--- src/rtl/ofs_fim_cfg_pkg.sv ---
// FIM platform configuration constants shared by the PCIe subsystem blocks.
package ofs_fim_cfg_pkg;
    localparam int PCIE_LITE_CSR_WIDTH = 20;
endpackage

--- src/rtl/pcie_ss_ctrl_pkg.sv ---
// Shared types for the PCIe SS control bridge: CSR command encoding and FSM states.
package pcie_ss_ctrl_pkg;
    typedef enum logic [1:0] {
        SS_CMD_IDLE    = 2'b00,
        SS_CMD_WRITE   = 2'b01,
        SS_CMD_READ    = 2'b10,
        SS_CMD_ILLEGAL = 2'b11
    } t_ss_ctrl_cmd;

    typedef enum logic [1:0] {
        ST_IDLE,
        ST_REQ,
        ST_RDWAIT,
        ST_DONE
    } t_ss_ctrl_state;

    localparam logic [3:0]  SS_CSR_BE_ALL  = 4'hF;
    localparam logic [31:0] SS_ABORT_RDATA = 32'hFFFF_FFFF;
    localparam int          SS_TMO_CNT_W   = 16;
endpackage

--- src/rtl/pcie_ss_ctrl_bridge_if.sv ---
// Avalon-MM request/response bundle between the control bridge (master) and the SS lite CSR (slave).
interface pcie_ss_ctrl_bridge_if #(
    parameter int ADDR_WIDTH = ofs_fim_cfg_pkg::PCIE_LITE_CSR_WIDTH
);
    logic [ADDR_WIDTH-1:0] o_csr_address;
    logic                  o_csr_read;
    logic                  o_csr_write;
    logic [31:0]           o_csr_writedata;
    logic [3:0]            o_csr_byteenable;
    logic                  i_csr_waitrequest;
    logic [31:0]           i_csr_readdata;
    logic                  i_csr_readdatavalid;

    modport master (
        output o_csr_address, o_csr_read, o_csr_write, o_csr_writedata, o_csr_byteenable,
        input  i_csr_waitrequest, i_csr_readdata, i_csr_readdatavalid
    );

    modport slave (
        input  o_csr_address, o_csr_read, o_csr_write, o_csr_writedata, o_csr_byteenable,
        output i_csr_waitrequest, i_csr_readdata, i_csr_readdatavalid
    );
endinterface

--- src/rtl/pcie_ss_ctrl_timer.sv ---
// Bus-wait watchdog for the control bridge; present only with PCIE_SS_CTRL_TIMEOUT_EN.
// Counts busy cycles from request entry, flags expiry combinationally on the last allowed cycle.
`ifdef PCIE_SS_CTRL_TIMEOUT_EN
module pcie_ss_ctrl_timer
    import pcie_ss_ctrl_pkg::*;
#(
    parameter int TIMEOUT_CYCLES = 1024
) (
    input  logic clk,
    input  logic rst_n,
    input  logic clr,
    input  logic run,
    output logic expired
);
    localparam logic [SS_TMO_CNT_W-1:0] LAST = SS_TMO_CNT_W'(TIMEOUT_CYCLES - 1);

    logic [SS_TMO_CNT_W-1:0] cnt;

    always_ff @(posedge clk) begin
        if (!rst_n) begin
            cnt <= '0;
        end else if (clr) begin
            cnt <= '0;
        end else if (run) begin
            cnt <= cnt + SS_TMO_CNT_W'(1);
        end
    end

    assign expired = run && (cnt == LAST);
endmodule
`endif

--- src/rtl/pcie_ss_ctrl_bridge.sv ---
// Turns level CSR commands into single Avalon-MM accesses; ack 2 cycles after start (+read return), held until cmd=00.
// Backpressure: request held through waitrequest; optional abort with PCIE_SS_CTRL_TIMEOUT_EN.
module pcie_ss_ctrl_bridge
    import pcie_ss_ctrl_pkg::*;
#(
    parameter int ADDR_WIDTH     = ofs_fim_cfg_pkg::PCIE_LITE_CSR_WIDTH,
    parameter int TIMEOUT_CYCLES = 1024
) (
    input  logic                  clk,
    input  logic                  rst_n,
    input  logic [1:0]            i_ss_ctrl_cmd,
    input  logic [ADDR_WIDTH-1:0] i_ss_ctrl_addr,
    input  logic [31:0]           i_ss_ctrl_writedata,
    output logic [31:0]           o_ss_readdata,
    output logic                  o_ss_ack,
    output logic                  o_ss_error,
    pcie_ss_ctrl_bridge_if.master csr
);
    if (TIMEOUT_CYCLES < 2 || TIMEOUT_CYCLES > 65535) begin : g_bad_timeout
        $error("pcie_ss_ctrl_bridge: TIMEOUT_CYCLES out of range 2..65535");
    end

    t_ss_ctrl_state        state, state_nxt;
    t_ss_ctrl_cmd          cmd, cap_cmd;
    logic [ADDR_WIDTH-1:0] cap_addr;
    logic [31:0]           cap_wdata;
    logic                  armed;
    logic                  start;
    logic                  timeout_hit;
    logic                  timeout_abort;

    assign cmd   = t_ss_ctrl_cmd'(i_ss_ctrl_cmd);
    // armed guarantees a level command held across completion or reset is issued only once
    assign start = (state == ST_IDLE) && armed && (cmd != SS_CMD_IDLE);

`ifdef PCIE_SS_CTRL_TIMEOUT_EN
    pcie_ss_ctrl_timer #(
        .TIMEOUT_CYCLES (TIMEOUT_CYCLES)
    ) u_timer (
        .clk     (clk),
        .rst_n   (rst_n),
        .clr     (start),
        .run     ((state == ST_REQ) || (state == ST_RDWAIT)),
        .expired (timeout_hit)
    );
`else
    assign timeout_hit = 1'b0;
`endif

    // A bus completion on the expiry cycle wins over the abort
    assign timeout_abort = timeout_hit &&
                           (((state == ST_REQ) && csr.i_csr_waitrequest) ||
                            ((state == ST_RDWAIT) && !csr.i_csr_readdatavalid));

    always_ff @(posedge clk) begin
        if (!rst_n) begin
            state <= ST_IDLE;
        end else begin
            state <= state_nxt;
        end
    end

    always_comb begin
        state_nxt = state;
        case (state)
            ST_IDLE: begin
                if (start) begin
                    state_nxt = (cmd == SS_CMD_ILLEGAL) ? ST_DONE : ST_REQ;
                end
            end
            ST_REQ: begin
                if (!csr.i_csr_waitrequest) begin
                    state_nxt = (cap_cmd == SS_CMD_READ) ? ST_RDWAIT : ST_DONE;
                end else if (timeout_hit) begin
                    state_nxt = ST_DONE;
                end
            end
            ST_RDWAIT: begin
                if (csr.i_csr_readdatavalid || timeout_hit) begin
                    state_nxt = ST_DONE;
                end
            end
            ST_DONE: begin
                if (cmd == SS_CMD_IDLE) begin
                    state_nxt = ST_IDLE;
                end
            end
            default: state_nxt = ST_IDLE;
        endcase
    end

    always_comb begin
        csr.o_csr_read       = 1'b0;
        csr.o_csr_write      = 1'b0;
        csr.o_csr_address    = '0;
        csr.o_csr_writedata  = '0;
        csr.o_csr_byteenable = '0;
        o_ss_ack             = 1'b0;
        case (state)
            ST_REQ: begin
                csr.o_csr_read       = (cap_cmd == SS_CMD_READ);
                csr.o_csr_write      = (cap_cmd == SS_CMD_WRITE);
                csr.o_csr_address    = cap_addr;
                csr.o_csr_writedata  = cap_wdata;
                csr.o_csr_byteenable = SS_CSR_BE_ALL;
            end
            ST_DONE: o_ss_ack = 1'b1;
            default: ;
        endcase
    end

    always_ff @(posedge clk) begin
        if (!rst_n) begin
            armed         <= 1'b0;
            cap_cmd       <= SS_CMD_IDLE;
            cap_addr      <= '0;
            cap_wdata     <= '0;
            o_ss_error    <= 1'b0;
            o_ss_readdata <= '0;
        end else begin
            if (start) begin
                armed         <= 1'b0;
                cap_cmd       <= cmd;
                cap_addr      <= i_ss_ctrl_addr;
                cap_wdata     <= i_ss_ctrl_writedata;
                o_ss_error    <= (cmd == SS_CMD_ILLEGAL);
                o_ss_readdata <= '0;
            end else if (cmd == SS_CMD_IDLE) begin
                armed <= 1'b1;
            end
            if ((state == ST_RDWAIT) && csr.i_csr_readdatavalid) begin
                o_ss_readdata <= csr.i_csr_readdata;
            end
            if (timeout_abort) begin
                o_ss_error    <= 1'b1;
                o_ss_readdata <= SS_ABORT_RDATA;
            end
        end
    end
endmodule

--- src/flat_wrapper.sv ---
// flat-port wrapper written by rule: the top's interface ports become plain ports
module pcie_ss_ctrl_bridge_flat import pcie_ss_ctrl_pkg::*;
#(
    parameter int ADDR_WIDTH     = ofs_fim_cfg_pkg::PCIE_LITE_CSR_WIDTH,
    parameter int TIMEOUT_CYCLES = 1024
)
  (clk, rst_n, i_ss_ctrl_cmd, i_ss_ctrl_addr, i_ss_ctrl_writedata, o_ss_readdata, o_ss_ack, o_ss_error, csr_o_csr_address, csr_o_csr_read, csr_o_csr_write, csr_o_csr_writedata, csr_o_csr_byteenable, csr_i_csr_waitrequest, csr_i_csr_readdata, csr_i_csr_readdatavalid);
  pcie_ss_ctrl_bridge_if #(.ADDR_WIDTH(ADDR_WIDTH)) csr_i ();
  input  logic clk;
  input  logic rst_n;
  input  logic [1:0] i_ss_ctrl_cmd;
  input  logic [ADDR_WIDTH-1:0] i_ss_ctrl_addr;
  input  logic [31:0] i_ss_ctrl_writedata;
  output logic [31:0] o_ss_readdata;
  output logic o_ss_ack;
  output logic o_ss_error;
  output wire logic [$bits(csr_i.o_csr_address)-1:0] csr_o_csr_address;
  output wire logic [$bits(csr_i.o_csr_read)-1:0] csr_o_csr_read;
  output wire logic [$bits(csr_i.o_csr_write)-1:0] csr_o_csr_write;
  output wire logic [$bits(csr_i.o_csr_writedata)-1:0] csr_o_csr_writedata;
  output wire logic [$bits(csr_i.o_csr_byteenable)-1:0] csr_o_csr_byteenable;
  input wire logic [$bits(csr_i.i_csr_waitrequest)-1:0] csr_i_csr_waitrequest;
  input wire logic [$bits(csr_i.i_csr_readdata)-1:0] csr_i_csr_readdata;
  input wire logic [$bits(csr_i.i_csr_readdatavalid)-1:0] csr_i_csr_readdatavalid;
  assign csr_o_csr_address = csr_i.o_csr_address;
  assign csr_o_csr_read = csr_i.o_csr_read;
  assign csr_o_csr_write = csr_i.o_csr_write;
  assign csr_o_csr_writedata = csr_i.o_csr_writedata;
  assign csr_o_csr_byteenable = csr_i.o_csr_byteenable;
  assign csr_i.i_csr_waitrequest = csr_i_csr_waitrequest;
  assign csr_i.i_csr_readdata = csr_i_csr_readdata;
  assign csr_i.i_csr_readdatavalid = csr_i_csr_readdatavalid;
  pcie_ss_ctrl_bridge #(.ADDR_WIDTH(ADDR_WIDTH), .TIMEOUT_CYCLES(TIMEOUT_CYCLES)) u_core (.clk(clk), .rst_n(rst_n), .i_ss_ctrl_cmd(i_ss_ctrl_cmd), .i_ss_ctrl_addr(i_ss_ctrl_addr), .i_ss_ctrl_writedata(i_ss_ctrl_writedata), .o_ss_readdata(o_ss_readdata), .o_ss_ack(o_ss_ack), .o_ss_error(o_ss_error), .csr(csr_i));
endmodule
--- config.mk ---
export PLATFORM = asap7
export DESIGN_NAME = pcie_ss_ctrl_bridge_flat
export DESIGN_NICKNAME = d
export VERILOG_FILES = /design/src/rtl/ofs_fim_cfg_pkg.sv /design/src/rtl/pcie_ss_ctrl_pkg.sv /design/src/rtl/pcie_ss_ctrl_bridge_if.sv /design/src/rtl/pcie_ss_ctrl_timer.sv /design/src/rtl/pcie_ss_ctrl_bridge.sv /design/src/flat_wrapper.sv
export SDC_FILE = /design/constraint.sdc
export NUM_CORES = 1
export LEC_CHECK = 0
export BUFFER_PORTS_ARGS = -buffer_cell BUFx2_ASAP7_75t_R
export CAP_MARGIN = 10
export CORE_ASPECT_RATIO = 0.75
export CORE_UTILIZATION = 50
export CORNER = BC
export CTS_CLUSTER_DIAMETER = 8
export DETAILED_ROUTE_END_ITERATION = 12
export PLACE_DENSITY = 0.81
export SLEW_MARGIN = 20
export SYNTH_ARGS = -nofsm -noshare
export SYNTH_HDL_FRONTEND = slang
export SYNTH_SLANG_ARGS = --single-unit
--- constraint.sdc ---
# times in ps, capacitances in fF
create_clock -name clk -period 175 [get_ports clk]
set_input_delay 8.75 -clock clk [delete_from_list [all_inputs] [get_ports clk]]
set_output_delay 8.75 -clock clk [all_outputs]
set_load 2 [all_outputs]
### Yosys cells after proc, flatten, opt, wreduce, memory -nomap -nowiden

Cells that the tools add are included.

* word-level logic and storage cells: 42
* input port bits: 90
* register bits after elaboration: 90
* output and inout bits: 92

* bitwise logic cells: 1
* reductions and logical operators: 9
* mux-type cells: 15
* equal/unequal tests: 10

Operators with widths (number)
* $mux W32: 3
* $mux W20: 1
* $mux W2: 5
* $eq A2 B2 Y1 const B: 4
* $pmux W2 S4: 1
* $eq A2 B1 Y1 const B: 2
* $logic_not A2 Y1: 2
* $mux W1: 4
* $mux W4: 1
* $ne A2 B1 Y1 const B: 2
* $ne A2 B2 Y1 const B: 2
* $reduce_and A4 Y1: 1
* $reduce_bool A2 Y1: 2
* $logic_and A1 B1 Y1: 3
* $reduce_or A2 Y1: 1
* $not A1 Y1: 1

### Depth between registers and ports, before layout

Gate-level depths: netlist of the first run.

* word-level depth: 5
* mapped depth: 8
* gate-level depth less buffers: 4

### Worst setup path before layout of the first run

OpenSTA, ideal clock, no wires.

* kind: register to register
* start: register u_core.state[1]
* end: register u_core.cap_addr[0]
* setup time: 15.2 ps
* path buffers: 4
* required time: 159.8 ps
* clock period less this slack: 169.8 ps
* path slack: 5.2 ps
* stages on the path, launching flop included: 9
* arrival: 154.7 ps
* cell sequence: DFFHQNx1 > BUFx4f > NAND2x2 > OR3x1 > BUFx6f > BUFx12f > BUFx12f > NAND2x1 > OA211x2

* word-level cells in the longest chain between the ends: 3

Ends and longest elaborated chain
* start, declared: line pcie_ss_ctrl_bridge.sv:23 `t_ss_ctrl_state state, state_nxt;`
* start signal, assigned: line pcie_ss_ctrl_bridge.sv:59 `state <= state_nxt;`
* $logic_not A2 Y1: line pcie_ss_ctrl_bridge.sv:34 `assign start = (state == ST_IDLE) && armed && (cmd != SS_CMD_IDLE);`
* $logic_and A1 B1 Y1 (2 in series): line pcie_ss_ctrl_bridge.sv:34
* end signal, assigned: line pcie_ss_ctrl_bridge.sv:124 `cap_addr <= i_ss_ctrl_addr;`
* end, declared: line pcie_ss_ctrl_bridge.sv:25 `logic [ADDR_WIDTH-1:0] cap_addr;`

No other way between the ends.
A chain may end at the register's enable or synchronous reset.

### Worst setup path in the final report of the first run

* start: register u_core.state[0]
* end: output port csr_o_csr_writedata[10]

* word-level cells in the longest chain between the ends: 2

Ends and longest elaborated chain
* $eq A2 B1 Y1
* $mux W32: line pcie_ss_ctrl_bridge.sv:99 `case (state)`
* end, declared: line flat_wrapper.sv:20 `output wire logic [$bits(csr_i.o_csr_writedata)-1:0] csr_o_csr_writedata;`

No other way between the ends.

==> results by group, run 1 <==
Yosys
  • Mapped Cells: 456
  • Seq/Total Area, Yosys: 44.2%
  • FFs w/ async S/R, synth: 0%
  • Syn Area/Cell: 0.130 sq um
  • Yosys Warn Count: 1
  • Biggest area consumer among synthesized cells: DFFHQNx1
  • Post-synthesis net count: 546
  • Share of the synthesized area in the top cell type: 44.2%
  • Post-Syn Area: 59.4 sq um
  • Post-synth cell types: 23
  • Synth area leaders: DFFHQNx1, OA211x2, NAND2x1
  • FF+latch count, synth: 90
  • Main synth FF type: DFFHQNx1

Detailed routing
  • M3 WL: 869 microns
  • DRC Markers: 0
  • Final ANT Viol Nets: 0
  • DR WL M4: 202 microns
  • DR iter-0 viols: 93
  • M2 Wirelength: 587 microns
  • Number of iterations in the first detailed-routing pass: 4
  • WL/cell: 1.93 microns
  • Vias: 5,760
  • DRT Wirelength: 1750 microns
  • Vias per cell: 6.37

Cells and area
  • Layout area overhead: 62.6%
  • Fraction of layout cells with a size suffix above 1: 70.1%
  • N_diodes: 0
  • Cell area after layout: 96.5 sq um
  • Final #Nets: 921

Worst setup path
  • Critical Path AT: 192 ps
  • Crit-path max cell delay: 43 ps
  • CP endpoint kind: primary output
  • CP Max Fanout: 8
  • RR Endpoint: u_core.state[0]
  • Critical Path RT: 166 ps
  • R2r setup slk: -3 ps
  • Critical Path Start Type: register
  • Crit-path slowest cell: DFFHQNx1
  • Crit Reg-Reg Startpoint: u_core.state[0]
  • Reg2Reg Depth: 8
  • Beginning of the critical path: u_core.state[0]
  • Cell mode on critical path: BUFx3
  • Kind of critical path: register to primary output
  • Worst Setup EP: csr_o_csr_writedata[10]
  • Crit path cell chain: BUFx3 -> INVx4 -> NAND2x2 -> BUFx6f -> BUFx12f -> NOR2x1 -> BUFx3

Die
  • FP Rows: 34
  • I/O pins: 182
  • Full die area: 167 sq um
  • Die W: 14.6 microns
  • Die Y: 11.4 microns
  • Core area: 115 sq um
  • Initial core utilization: 51.6%

Timing
  • F_max: 4970 MHz
  • Final setup TNS: -1277 ps
  • Clock Skews: 3.00 ps
  • Final worst setup slack: -26.2 ps
  • Slew margin rel.: 72.7%
  • RSZ-0062 raised after global routing: true
  • Fin. max-slew vios: 0
  • Final setup vio count: 61
  • Final period utilization: 115%
  • Slew @ Worst Pin: 87.3 ps
  • Final hold violations: 0
  • Final min period: 201 ps

Pwr
  • Power Dens Cells: 28,300 nW/um^2
  • Switching share of total power: 31.7%
  • Comb power frac: 40.7%
  • Sequential fraction of design power: 36.4%
  • NetSw: 0.000866 W
  • Clock power frac: 22.9%
  • Lkg Pwr: 69.4 nW
  • P_int: 0.00186 W
  • Peak supply drop: 9.63 mV

Place
  • Post-DP HPWL: 951 microns
  • Port Buf Inserts: 181
  • Placed inst area: 73.0 sq um
  • Placer congestion estimate: 0.569

CTS
  • H-tree levels: 3
  • Num Clock Sinks: 90
  • Clk slew on worst S/H paths: 21 ps
  • CTS Root Cell: BUFx4
  • Max Buffers Root-to-Sink: 2
  • TritonCTS Buffers: 9
  • Skew-Pair Late Insertion Delay: 48 ps
  • CTS tree: done

Global route
  • Global Route Usage Sum: 11.3%
  • First-pass GRT wire length: 2470 microns
  • Grt ovf: 0
  • Number of global-route vias before repair: 5,273
  • Largest net degree at the start of global routing: 48

Job
  • Max-cap violations: 0

Min path
  • Hold Path Class: input port to register

Run status
  • Failing checks: negative setup slack
  • Status: finished, violations left
## logic make-up (layout without fill, tap and decap cells)
family	after synthesis	after routing	share of synthesized area [%]
AOI/OAI and AO/OA	94	94	17.8
and+or+nand+nor	189	191	28.0
DFF	90	90	44.2
buffers and inverters	83	461	9.95
## cells in the final DEF (no fill, tap or decap), types with 2 or more instances in the layout
| cell type | Yosys | final |
|---|---|---|
| OR3x1 | 4 | 3 |
| BUFx3 | 8 | 66 |
| OA211x2 | 54 | 54 |
| BUFx4 | 0 | 11 |
| NAND2x1 | 57 | 55 |
| BUFx2 | 27 | 305 |
| NAND2x2 | 1 | 3 |
| NOR2x1 | 55 | 20 |
| DFFHQNx1 | 90 | 90 |
| BUFx12f | 4 | 13 |
| AND3x1 | 36 | 35 |
| BUFx6f | 1 | 13 |
| BUFx4f | 2 | 7 |
| INVx1 | 40 | 39 |
| NOR2x2 | 0 | 35 |
| OA21x2 | 33 | 33 |
| BUFx24 | 0 | 2 |
| AO21x1 | 3 | 3 |
| OR3x2 | 0 | 2 |
| AND2x2 | 34 | 33 |
## registers in the layout, indices dropped and copies added (netlist names)
name	flops
u_core.cap_addr	20
u_core.cap_cmd	2
u_core.armed	1
u_core.o_ss_error	1
u_core.o_ss_readdata	32
u_core.cap_wdata	32
u_core.state	2
## layer usage
metal  part of all wire (%)  GRT usage (%)  vias up
M1                        -              -     2237
M2                       34           22.9     2953
M3                       50           22.7      457
M4                       12           5.34      113
M5                      5.0           4.31        0
M6                        0              0        0
M7                        0              0        -
## layout make-up
class                           count  area (sq um)
Multi-Input combinational cell    285          29.8
Inverter                           41          1.85
Clock inverter                      1        0.0729
Sequential cell                    90          26.2
Clock buffer                       15          2.33
Tap cell                           68          1.98
Fill cell                         414          18.5
Timing Repair Buffer              404          34.2
## worst max-delay path, delay by kind of cell, from the launching register on
family,cells,cell delay (ps)
AND/OR/NAND/NOR,2,20
buffers and inverters,5,76
flip-flops,1,43
## synthesized netlist by cell type, types with 2 or more instances
master,count
BUFx2,27
BUFx4f,2
AND3x1,36
NAND2x1,57
INVx1,40
BUFx12f,4
OA21x2,33
OR3x1,4
DFFHQNx1,90
AND2x2,34
BUFx3,8
AO21x1,3
OA211x2,54
NOR2x1,55
## metrics by stage
stage                     total power, W  utilization (%)  hold slack [ps]  instances  setup WS, ps
after floorplan                  0.00157                -             19.8        456          5.16
after global placement           0.00172             63.5             31.2        684          4.51
after detailed placement         0.00172             63.5             31.3        684          1.07
after CTS                        0.00255             77.6            -14.2        855         -22.5
after global routing             0.00279             83.9           -0.529        904         -32.8
final                            0.00273             83.9             2.63        904         -26.2
## power by group through the flow
stage | Clock, W | Combinational (W) | Sequential (W)
CTS | 0.000624 | 0.000945 | 0.000984
global route | 0.000645 | 0.00114 | 0.000998
detailed placement | 0 | 0.000710 | 0.00101
global placement | 0 | 0.000703 | 0.00101
finish | 0.000624 | 0.00111 | 0.000994
floorplan | 0 | 0.000560 | 0.00101
## what timing repair did
| item | CTS | global route |
|---|---|---|
| gates resized for setup | 79 | 67 |
| gates cloned | 3 | 9 |
| hold buffers | 144 | 38 |
| endpoints found under the hold margin | 90 | 23 |
| setup buffers | 9 | 3 |
| pin swaps | 2 | 4 |
| setup endpoints to repair | 58 | 114 |
## worst min path at each step
stage | startpoint | end | slack, ps | cells past startpoint
finish | i_ss_ctrl_writedata[14] | u_core.cap_wdata[14] | 3 | 4
detailed placement | i_ss_ctrl_writedata[15] | u_core.cap_wdata[15] | 31 | 2
CTS | csr_i_csr_readdata[24] | u_core.o_ss_readdata[24] | -14 | 3
floorplan | i_ss_ctrl_addr[0] | u_core.cap_addr[0] | 20 | 1
global placement | i_ss_ctrl_addr[10] | u_core.cap_addr[10] | 31 | 2
global route | i_ss_ctrl_writedata[17] | u_core.cap_wdata[17] | -0.5 | 4
Power figures use the tool's default switching activity.
==> run 2: changes to the inputs <==
--- a/config.mk
+++ b/config.mk
@@ -7,10 +7,10 @@
 export LEC_CHECK = 0
 export BUFFER_PORTS_ARGS = -buffer_cell BUFx2_ASAP7_75t_R
 export CAP_MARGIN = 10
-export CORE_ASPECT_RATIO = 0.75
+export CORE_ASPECT_RATIO = 1.4
 export CORE_UTILIZATION = 50
 export CORNER = BC
-export CTS_CLUSTER_DIAMETER = 8
+export CTS_CLUSTER_DIAMETER = 25
 export DETAILED_ROUTE_END_ITERATION = 12
 export PLACE_DENSITY = 0.81
 export SLEW_MARGIN = 20
==> run 2 against run 1 <==
The run still ends with negative setup slack unresolved. Critical path depth stayed put. Sequential power about the same. Power grew 1.8%. Die area grew 0.11%. Core utilization increased by 1.2 points. Wire length grew 13%. Cell count up 5.3%. Via count grew 5.2%. Global-route usage up 0.48 points. Critical endpoint is now csr_o_csr_address[4]. Largest cell class unchanged. Largest power group unchanged.
==> results by group, run 2 (synthesis gave the netlist of run 1 again) <==
Run status
  • Status: finished, violations left (unchanged)
  • Failing checks: negative setup slack (unchanged)

Detailed routing
  • Vias: 6,060 (was 5,760)
  • Final ANT Viol Nets: 0 (unchanged)
  • DRC Markers: 0 (unchanged)
  • Vias per cell: 6.37 (about the same)
  • WL/cell: 2.07 microns (was 1.93 microns)
  • DRT Wirelength: 1970 microns (was 1750 microns)
  • Number of iterations in the first detailed-routing pass: 4 (unchanged)
  • DR iter-0 viols: 78 (was 93)

Cells and area
  • Most frequent cells in the layout: BUFx2, DFFHQNx1, BUFx3, NAND2x1, OA211x2 (unchanged)
  • Top flop regs: u_core.cap_wdata x32, u_core.o_ss_readdata x32, u_core.cap_addr x20 (unchanged)
  • Post-layout util: 85.2% (was 83.9%)
  • Multi-input combinational cell area: 30.0 sq um (was 29.8 sq um)
  • Register area: 26.2 sq um (unchanged)
  • Layout area overhead: 67.1% (was 62.6%)
  • Fraction of layout cells with a size suffix above 1: 71.1% (was 70.1%)
  • N_diodes: 0 (unchanged)
  • Final #Nets: 943 (was 921)
  • Fillers: 427 (was 414)
  • Commonest non-fill, non-tap cell in the layout: BUFx2 (unchanged)

Timing
  • Final setup vio count: 106 (was 61)
  • F_max: 4970 MHz (about the same)
  • Slew margin rel.: 70.3% (was 72.7%)
  • Final period utilization: 115% (about the same)
  • Final min period: 201 ps (about the same)
  • Slew @ Worst Pin: 95.0 ps (was 87.3 ps)
  • Hold_ws: 2.21 ps (was 2.63 ps)
  • Final worst setup slack: -26.1 ps (was -26.2 ps)
  • Final setup TNS: -1778 ps (was -1277 ps)
  • RSZ-0062 raised after global routing: true (unchanged)
  • Final hold violations: 0 (unchanged)
  • Fin. max-slew vios: 0 (unchanged)
  • Clock Skews: 2.88 ps (was 3.00 ps)

Worst setup path
  • Kind of critical path: register to primary output (unchanged)
  • Critical Path RT: 166 ps (about the same)
  • Crit-path slowest cell: DFFHQNx1 (unchanged)
  • CP bufs+invs: 5 (unchanged)
  • CP endpoint kind: primary output (unchanged)
  • Levels on crit path: 7 (unchanged)
  • Crit-path max cell delay: 42 ps (was 43 ps)
  • Family with the most delay on the worst path: buffers and inverters (unchanged)
  • Critical Path AT: 192 ps (about the same)
  • Crit path cell chain: BUFx3 -> INVx4 -> BUFx6f -> NAND2x2 -> BUFx6f -> NOR2x1 -> BUFx3 (was BUFx3 -> INVx4 -> NAND2x2 -> BUFx6f -> BUFx12f -> NOR2x1 -> BUFx3)
  • CP Max Fanout: 7 (was 8)
  • Critical Path Start Type: register (unchanged)
  • Reg2Reg Depth: 10 (was 8)

Place
  • Placer congestion estimate: 0.542 (was 0.569)
  • DP Worst Slack: 4.16 ps (was 1.07 ps)
  • Post-DP HPWL: 1020 microns (was 951 microns)
  • Port Buf Inserts: 181 (unchanged)

Global route
  • Grt ovf: 0 (unchanged)
  • Number of global-route vias before repair: 5,537 (was 5,273)
  • First-pass GRT wire length: 2570 microns (was 2470 microns)
  • Largest net degree at the start of global routing: 52 (was 48)
  • Global Route Usage Sum: 11.8% (was 11.3%)

CTS
  • CTS Root Cell: BUFx4 (unchanged)
  • TritonCTS Buffers: 9 (unchanged)
  • Clk slew on worst S/H paths: 22 ps (was 21 ps)
  • Skew-Pair Late Insertion Delay: 48 ps (about the same)
  • CTS tree: done (unchanged)
  • Max Buffers Root-to-Sink: 2 (unchanged)
  • Num Clock Sinks: 90 (unchanged)
  • H-tree levels: 3 (unchanged)

Min path
  • Hold Path Class: input port to register (unchanged)
  • Hold Path Depth: 4 (unchanged)

Die
  • Full die area: 167 sq um (about the same)
  • Die W: 11.2 microns (was 14.6 microns)
  • FP Rows: 47 (was 34)
  • Initial core utilization: 51.0% (was 51.6%)
  • I/O pins: 182 (unchanged)
  • Die Y: 14.9 microns (was 11.4 microns)
  • Core area: 116 sq um (was 115 sq um)

Pwr
  • Peak supply drop: 11.3 mV (was 9.63 mV)
  • Power Dens Cells: 28,000 nW/um^2 (was 28,300 nW/um^2)
  • Lkg Pwr: 72.3 nW (was 69.4 nW)

Job
  • Max-cap violations: 0 (unchanged)
run 2: timing repair:
action                     CTS  global route
gates resized for setup     90            72
pin swaps                    3            14
hold endpoints to repair    89            21
setup buffers               12            11
cloned                       5            14
setup endpoints to repair   58           140
hold buffers               151            32
run 2: worst register-to-register path, stage delays in order (launching register included):
cell and delay [ps]:
DFFHQNx1 42, BUFx3 18, INVx4 8, BUFx3 14, BUFx6f 11, BUFx6f 11, OR3x2 29, BUFx6f 17
BUFx6f 13, AND3x1 15, OA21x2 16
run 2: where the power goes:
group / internal (W) / switching, W
Sequential: 0.000922 / 0.0000735
Clock: 0.000290 / 0.000289
Combinational: 0.000645 / 0.000558
Total: 0.00186 / 0.000921
run 2: worst paths after layout:
check | start | endpoint | slack (ps)
hold / removal | i_ss_ctrl_writedata[5] | u_core.cap_wdata[5] | 2
setup reg to reg | u_core.state[0] | u_core.o_ss_readdata[16] | -21
setup / recovery | u_core.state[0] | csr_o_csr_address[4] | -26
hold reg to reg | u_core.o_ss_error | u_core.o_ss_error | 48
run 2: routing by layer:
metal	track usage, %	wire [microns]	vias up
M1	-	-	2282
M2	23.1	606	3149
M3	25.0	1060	518
M4	4.24	211	111
M5	4.78	93	0
M6	0	0	0
M7	0	0	-
run 2: cell type report:
cell class	count	share of cell area [%]
clock buffer	12	1.84
timing repair buffer	425	36.4
multi-input combinational	286	30.3
clock inverter	4	0.338
tap	94	2.76
inverter	41	1.90
sequential	90	26.5
run 2: metrics by stage:
stage	cell area, sq um	power, W	instances
after floorplan	59.4	0.00157	456
after global placement	73.9	0.00171	713
after detailed placement	73.9	0.00172	713
after CTS	90.8	0.00251	896
after global routing	99.2	0.00283	952
final	99.2	0.00278	952
==> run 3: changes to the inputs <==
--- a/config.mk
+++ b/config.mk
@@ -7,12 +7,15 @@
 export LEC_CHECK = 0
 export BUFFER_PORTS_ARGS = -buffer_cell BUFx2_ASAP7_75t_R
 export CAP_MARGIN = 10
+export CELL_PAD_IN_SITES_DETAIL_PLACEMENT = 1
+export CELL_PAD_IN_SITES_GLOBAL_PLACEMENT = 1
 export CORE_ASPECT_RATIO = 1.4
-export CORE_UTILIZATION = 50
+export CORE_UTILIZATION = 39
 export CORNER = BC
+export CTS_BUF_LIST = BUFx8_ASAP7_75t_R
 export CTS_CLUSTER_DIAMETER = 25
 export DETAILED_ROUTE_END_ITERATION = 12
-export PLACE_DENSITY = 0.81
+export PLACE_DENSITY_LB_ADDON = 0.1
 export SLEW_MARGIN = 20
 export SYNTH_ARGS = -nofsm -noshare
 export SYNTH_HDL_FRONTEND = slang
==> constraint.sdc (replaced) <==
# times in ps, capacitances in fF
create_clock -name clk -period 200 [get_ports clk]
set_input_delay 10 -clock clk [delete_from_list [all_inputs] [get_ports clk]]
set_output_delay 10 -clock clk [all_outputs]
set_load 2 [all_outputs]
==> run 3 against run 2 <==
The run now ends clean. Largest cell class is now multi-input combinational cells. Clock skew barely moved. Count of clock-buffer cells in the layout fell by 3. Sequential share of layout area rose by 3.8 points. Register-to-register slack improved by 37 ps. Critical path type unchanged. Clock power fell by 20%. First-iteration DRC count rose by 9.0%.
==> results by group, run 3 (synthesis gave the netlist of run 1 again) <==
Pwr
  • Peak supply drop: 14.1 mV (was 11.3 mV)
  • Sequential fraction of design power: 41.9% (was 35.8%)
  • Power Dens Cells: 23,800 nW/um^2 (was 28,000 nW/um^2)
  • Switching share of total power: 31.9% (was 33.1%)
  • Design Power: 0.00206 W (was 0.00278 W)
  • Comb power frac: 35.7% (was 43.3%)
  • NetSw: 0.000657 W (was 0.000921 W)
  • Lkg Pwr: 56.8 nW (was 72.3 nW)
  • P_int: 0.00140 W (was 0.00186 W)
  • Clock power frac: 22.4% (was 20.9%)

Place
  • Port Buf Inserts: 181 (unchanged)
  • Post-DP HPWL: 1070 microns (was 1020 microns)
  • DP Worst Slack: 22.4 ps (was 4.16 ps)
  • Placer congestion estimate: 0.531 (was 0.542)

Timing
  • Final setup vio count: 0 (was 106)
  • Final period utilization: 98.2%
  • Clock Skews: 2.87 ps (was 2.88 ps)
  • RSZ-0062 raised after global routing: true (unchanged)
  • F_max: 5090 MHz
  • Slew @ Worst Pin: 86.6 ps (was 95.0 ps)
  • Fin. max-slew vios: 0 (unchanged)
  • Slew margin rel.: 72.9% (was 70.3%)
  • Final hold violations: 0 (unchanged)
  • Final min period: 196 ps
  • Final worst setup slack: 3.57 ps (was -26.1 ps)

Cells and area
  • Layout area overhead: 45.9% (was 67.1%)
  • N_diodes: 0 (unchanged)
  • Fillers: 1,172 (was 427)
  • Most frequent cells in the layout: BUFx2, DFFHQNx1, NAND2x1, NOR2x1, OA211x2 (was BUFx2, DFFHQNx1, BUFx3, NAND2x1, OA211x2)
  • Fraction of layout cells with a size suffix above 1: 62.5% (was 71.1%)
  • Top flop regs: u_core.cap_wdata x32, u_core.o_ss_readdata x32, u_core.cap_addr x20 (unchanged)
  • Commonest non-fill, non-tap cell in the layout: BUFx2 (unchanged)
  • Final #Nets: 856 (was 943)
  • Post-layout util: 58.4% (was 85.2%)

Detailed routing
  • DRC Markers: 0 (unchanged)
  • DR iter-0 viols: 85 (was 78)
  • Final ANT Viol Nets: 0 (unchanged)
  • WL/cell: 1.85 microns (was 2.07 microns)
  • DR WL M4: 141 microns (was 211 microns)
  • DRT Wirelength: 1620 microns (was 1970 microns)
  • Vias per cell: 5.91 (was 6.37)
  • Number of iterations in the first detailed-routing pass: 4 (unchanged)
  • M2 Wirelength: 578 microns (was 606 microns)
  • M3 WL: 792 microns (was 1060 microns)
  • Vias: 5,180 (was 6,060)

Run status
  • Status: complete, no violations (was finished, violations left)

CTS
  • Skew-Pair Late Insertion Delay: 42 ps (was 48 ps)
  • Num Clock Sinks: 90 (unchanged)
  • CTS tree: done (unchanged)
  • CTS Root Cell: BUFx8 (was BUFx4)
  • TritonCTS Buffers: 9 (unchanged)
  • Max Buffers Root-to-Sink: 2 (unchanged)
  • H-tree levels: 3 (unchanged)
  • Clk slew on worst S/H paths: 14 ps (was 22 ps)

Die
  • Core area: 148 sq um (was 116 sq um)
  • Full die area: 206 sq um (was 167 sq um)
  • Die Y: 16.6 microns (was 14.9 microns)
  • FP Rows: 53 (was 47)
  • I/O pins: 182 (unchanged)
  • Die W: 12.4 microns (was 11.2 microns)
  • Initial core utilization: 40.0% (was 51.0%)

Worst setup path
  • Family with the most delay on the worst path: buffers and inverters (unchanged)
  • Worst Setup EP: csr_o_csr_write (was csr_o_csr_address[4])
  • CP endpoint kind: primary output (unchanged)
  • Crit Reg-Reg Startpoint: u_core.state[0] (unchanged)
  • CP Max Fanout: 5 (was 7)
  • Critical Path RT: 190 ps (was 166 ps)
  • Crit-path slowest cell: DFFHQNx1 (unchanged)
  • Critical Path AT: 186 ps (was 192 ps)
  • Crit path cell chain: BUFx3 -> INVx3 -> NAND2x2 -> BUFx6f -> INVx1 -> AND3x1 -> BUFx2 (was BUFx3 -> INVx4 -> BUFx6f -> NAND2x2 -> BUFx6f -> NOR2x1 -> BUFx3)
  • Levels on crit path: 7 (unchanged)
  • RR Endpoint: u_core.o_ss_readdata[9] (was u_core.o_ss_readdata[16])
  • Reg2Reg Depth: 6 (was 10)
  • Crit-path max cell delay: 39 ps (was 42 ps)
  • CP bufs+invs: 5 (unchanged)
  • Kind of critical path: register to primary output (unchanged)
  • Beginning of the critical path: u_core.state[0] (unchanged)
  • Critical Path Start Type: register (unchanged)
  • R2r setup slk: 16 ps (was -21 ps)

Global route
  • Largest net degree at the start of global routing: 46 (was 52)
  • First-pass GRT wire length: 2510 microns (was 2570 microns)
  • Global Route Usage Sum: 9.36% (was 11.8%)
  • Grt ovf: 0 (unchanged)
  • Number of global-route vias before repair: 5,319 (was 5,537)

Min path
  • Hold Path Class: input port to register (unchanged)

Job
  • Max-cap violations: 0 (unchanged)
==> run 3: power by group through the flow <==
stage               combinational (W)  clock, W  sequential, W
floorplan                    0.000490         0       0.000880
global placement             0.000590         0       0.000887
detailed placement           0.000596         0       0.000888
CTS                          0.000666  0.000472       0.000864
global route                 0.000769  0.000490       0.000866
finish                       0.000736  0.000462       0.000862
==> run 3: cell type report <==
class / count / area, sq um / share of cell area [%]
Clock buffer: 9 / 1.57 / 1.82
Clock inverter: 7 / 0.452 / 0.522
Inverter: 41 / 1.82 / 2.10
Multi-Input combinational cell: 283 / 27.4 / 31.6
Sequential cell: 90 / 26.2 / 30.3
Tap cell: 106 / 3.09 / 3.57
Timing Repair Buffer: 341 / 26.1 / 30.1
==> run 3: worst min-delay path by stage <==
stage / start / to / slack [ps] / cells past startpoint
CTS: i_ss_ctrl_addr[12] / u_core.cap_addr[12] / 0.07 / 3
global route: i_ss_ctrl_addr[10] / u_core.cap_addr[10] / -0.2 / 3
detailed placement: i_ss_ctrl_addr[9] / u_core.cap_addr[9] / 33 / 2
floorplan: i_ss_ctrl_addr[0] / u_core.cap_addr[0] / 21 / 1
global placement: i_ss_ctrl_writedata[13] / u_core.cap_wdata[13] / 32 / 2
finish: i_ss_ctrl_writedata[7] / u_core.cap_wdata[7] / 2 / 3
==> run 3: stage by stage <==
stage	hold slack, ps	cells	setup TNS (ps)	instance area, sq um
after floorplan	21.1	456	0	59.4
after global placement	32.5	717	0	73.4
after detailed placement	32.6	717	0	73.4
after CTS	0.0692	858	0	84.7
after global routing	-0.207	877	-16.9	86.6
final	1.90	877	0	86.6
==> run 3: what timing repair did <==
action / in CTS / in global routing
resized for setup: 3 / 9
setup buffers: 1 / 6
setup endpoints to repair: 52 / 51
hold buffers: 124 / 11
cloned: 0 / 2
pin swaps: 0 / 0
hold endpoints to repair: 88 / 11
==> run 3: worst register-to-register path, stage by stage (launching register included) <==
cell      delay, ps
DFFHQNx1         40
BUFx3            16
NAND2x2           6
OR3x4            44
BUFx3            31
AND3x1           28
OA21x2           16
==> run 3: layer usage <==
layer / vias up / global-route usage, % / share of wire [%]
M2: 2707 / 18.7 / 36
M4: 113 / 3.41 / 8.7
M6: 0 / 0 / 0
M1: 2103 / - / -
M3: 255 / 18.9 / 49
M7: - / 0 / 0
M5: 2 / 4.72 / 6.6
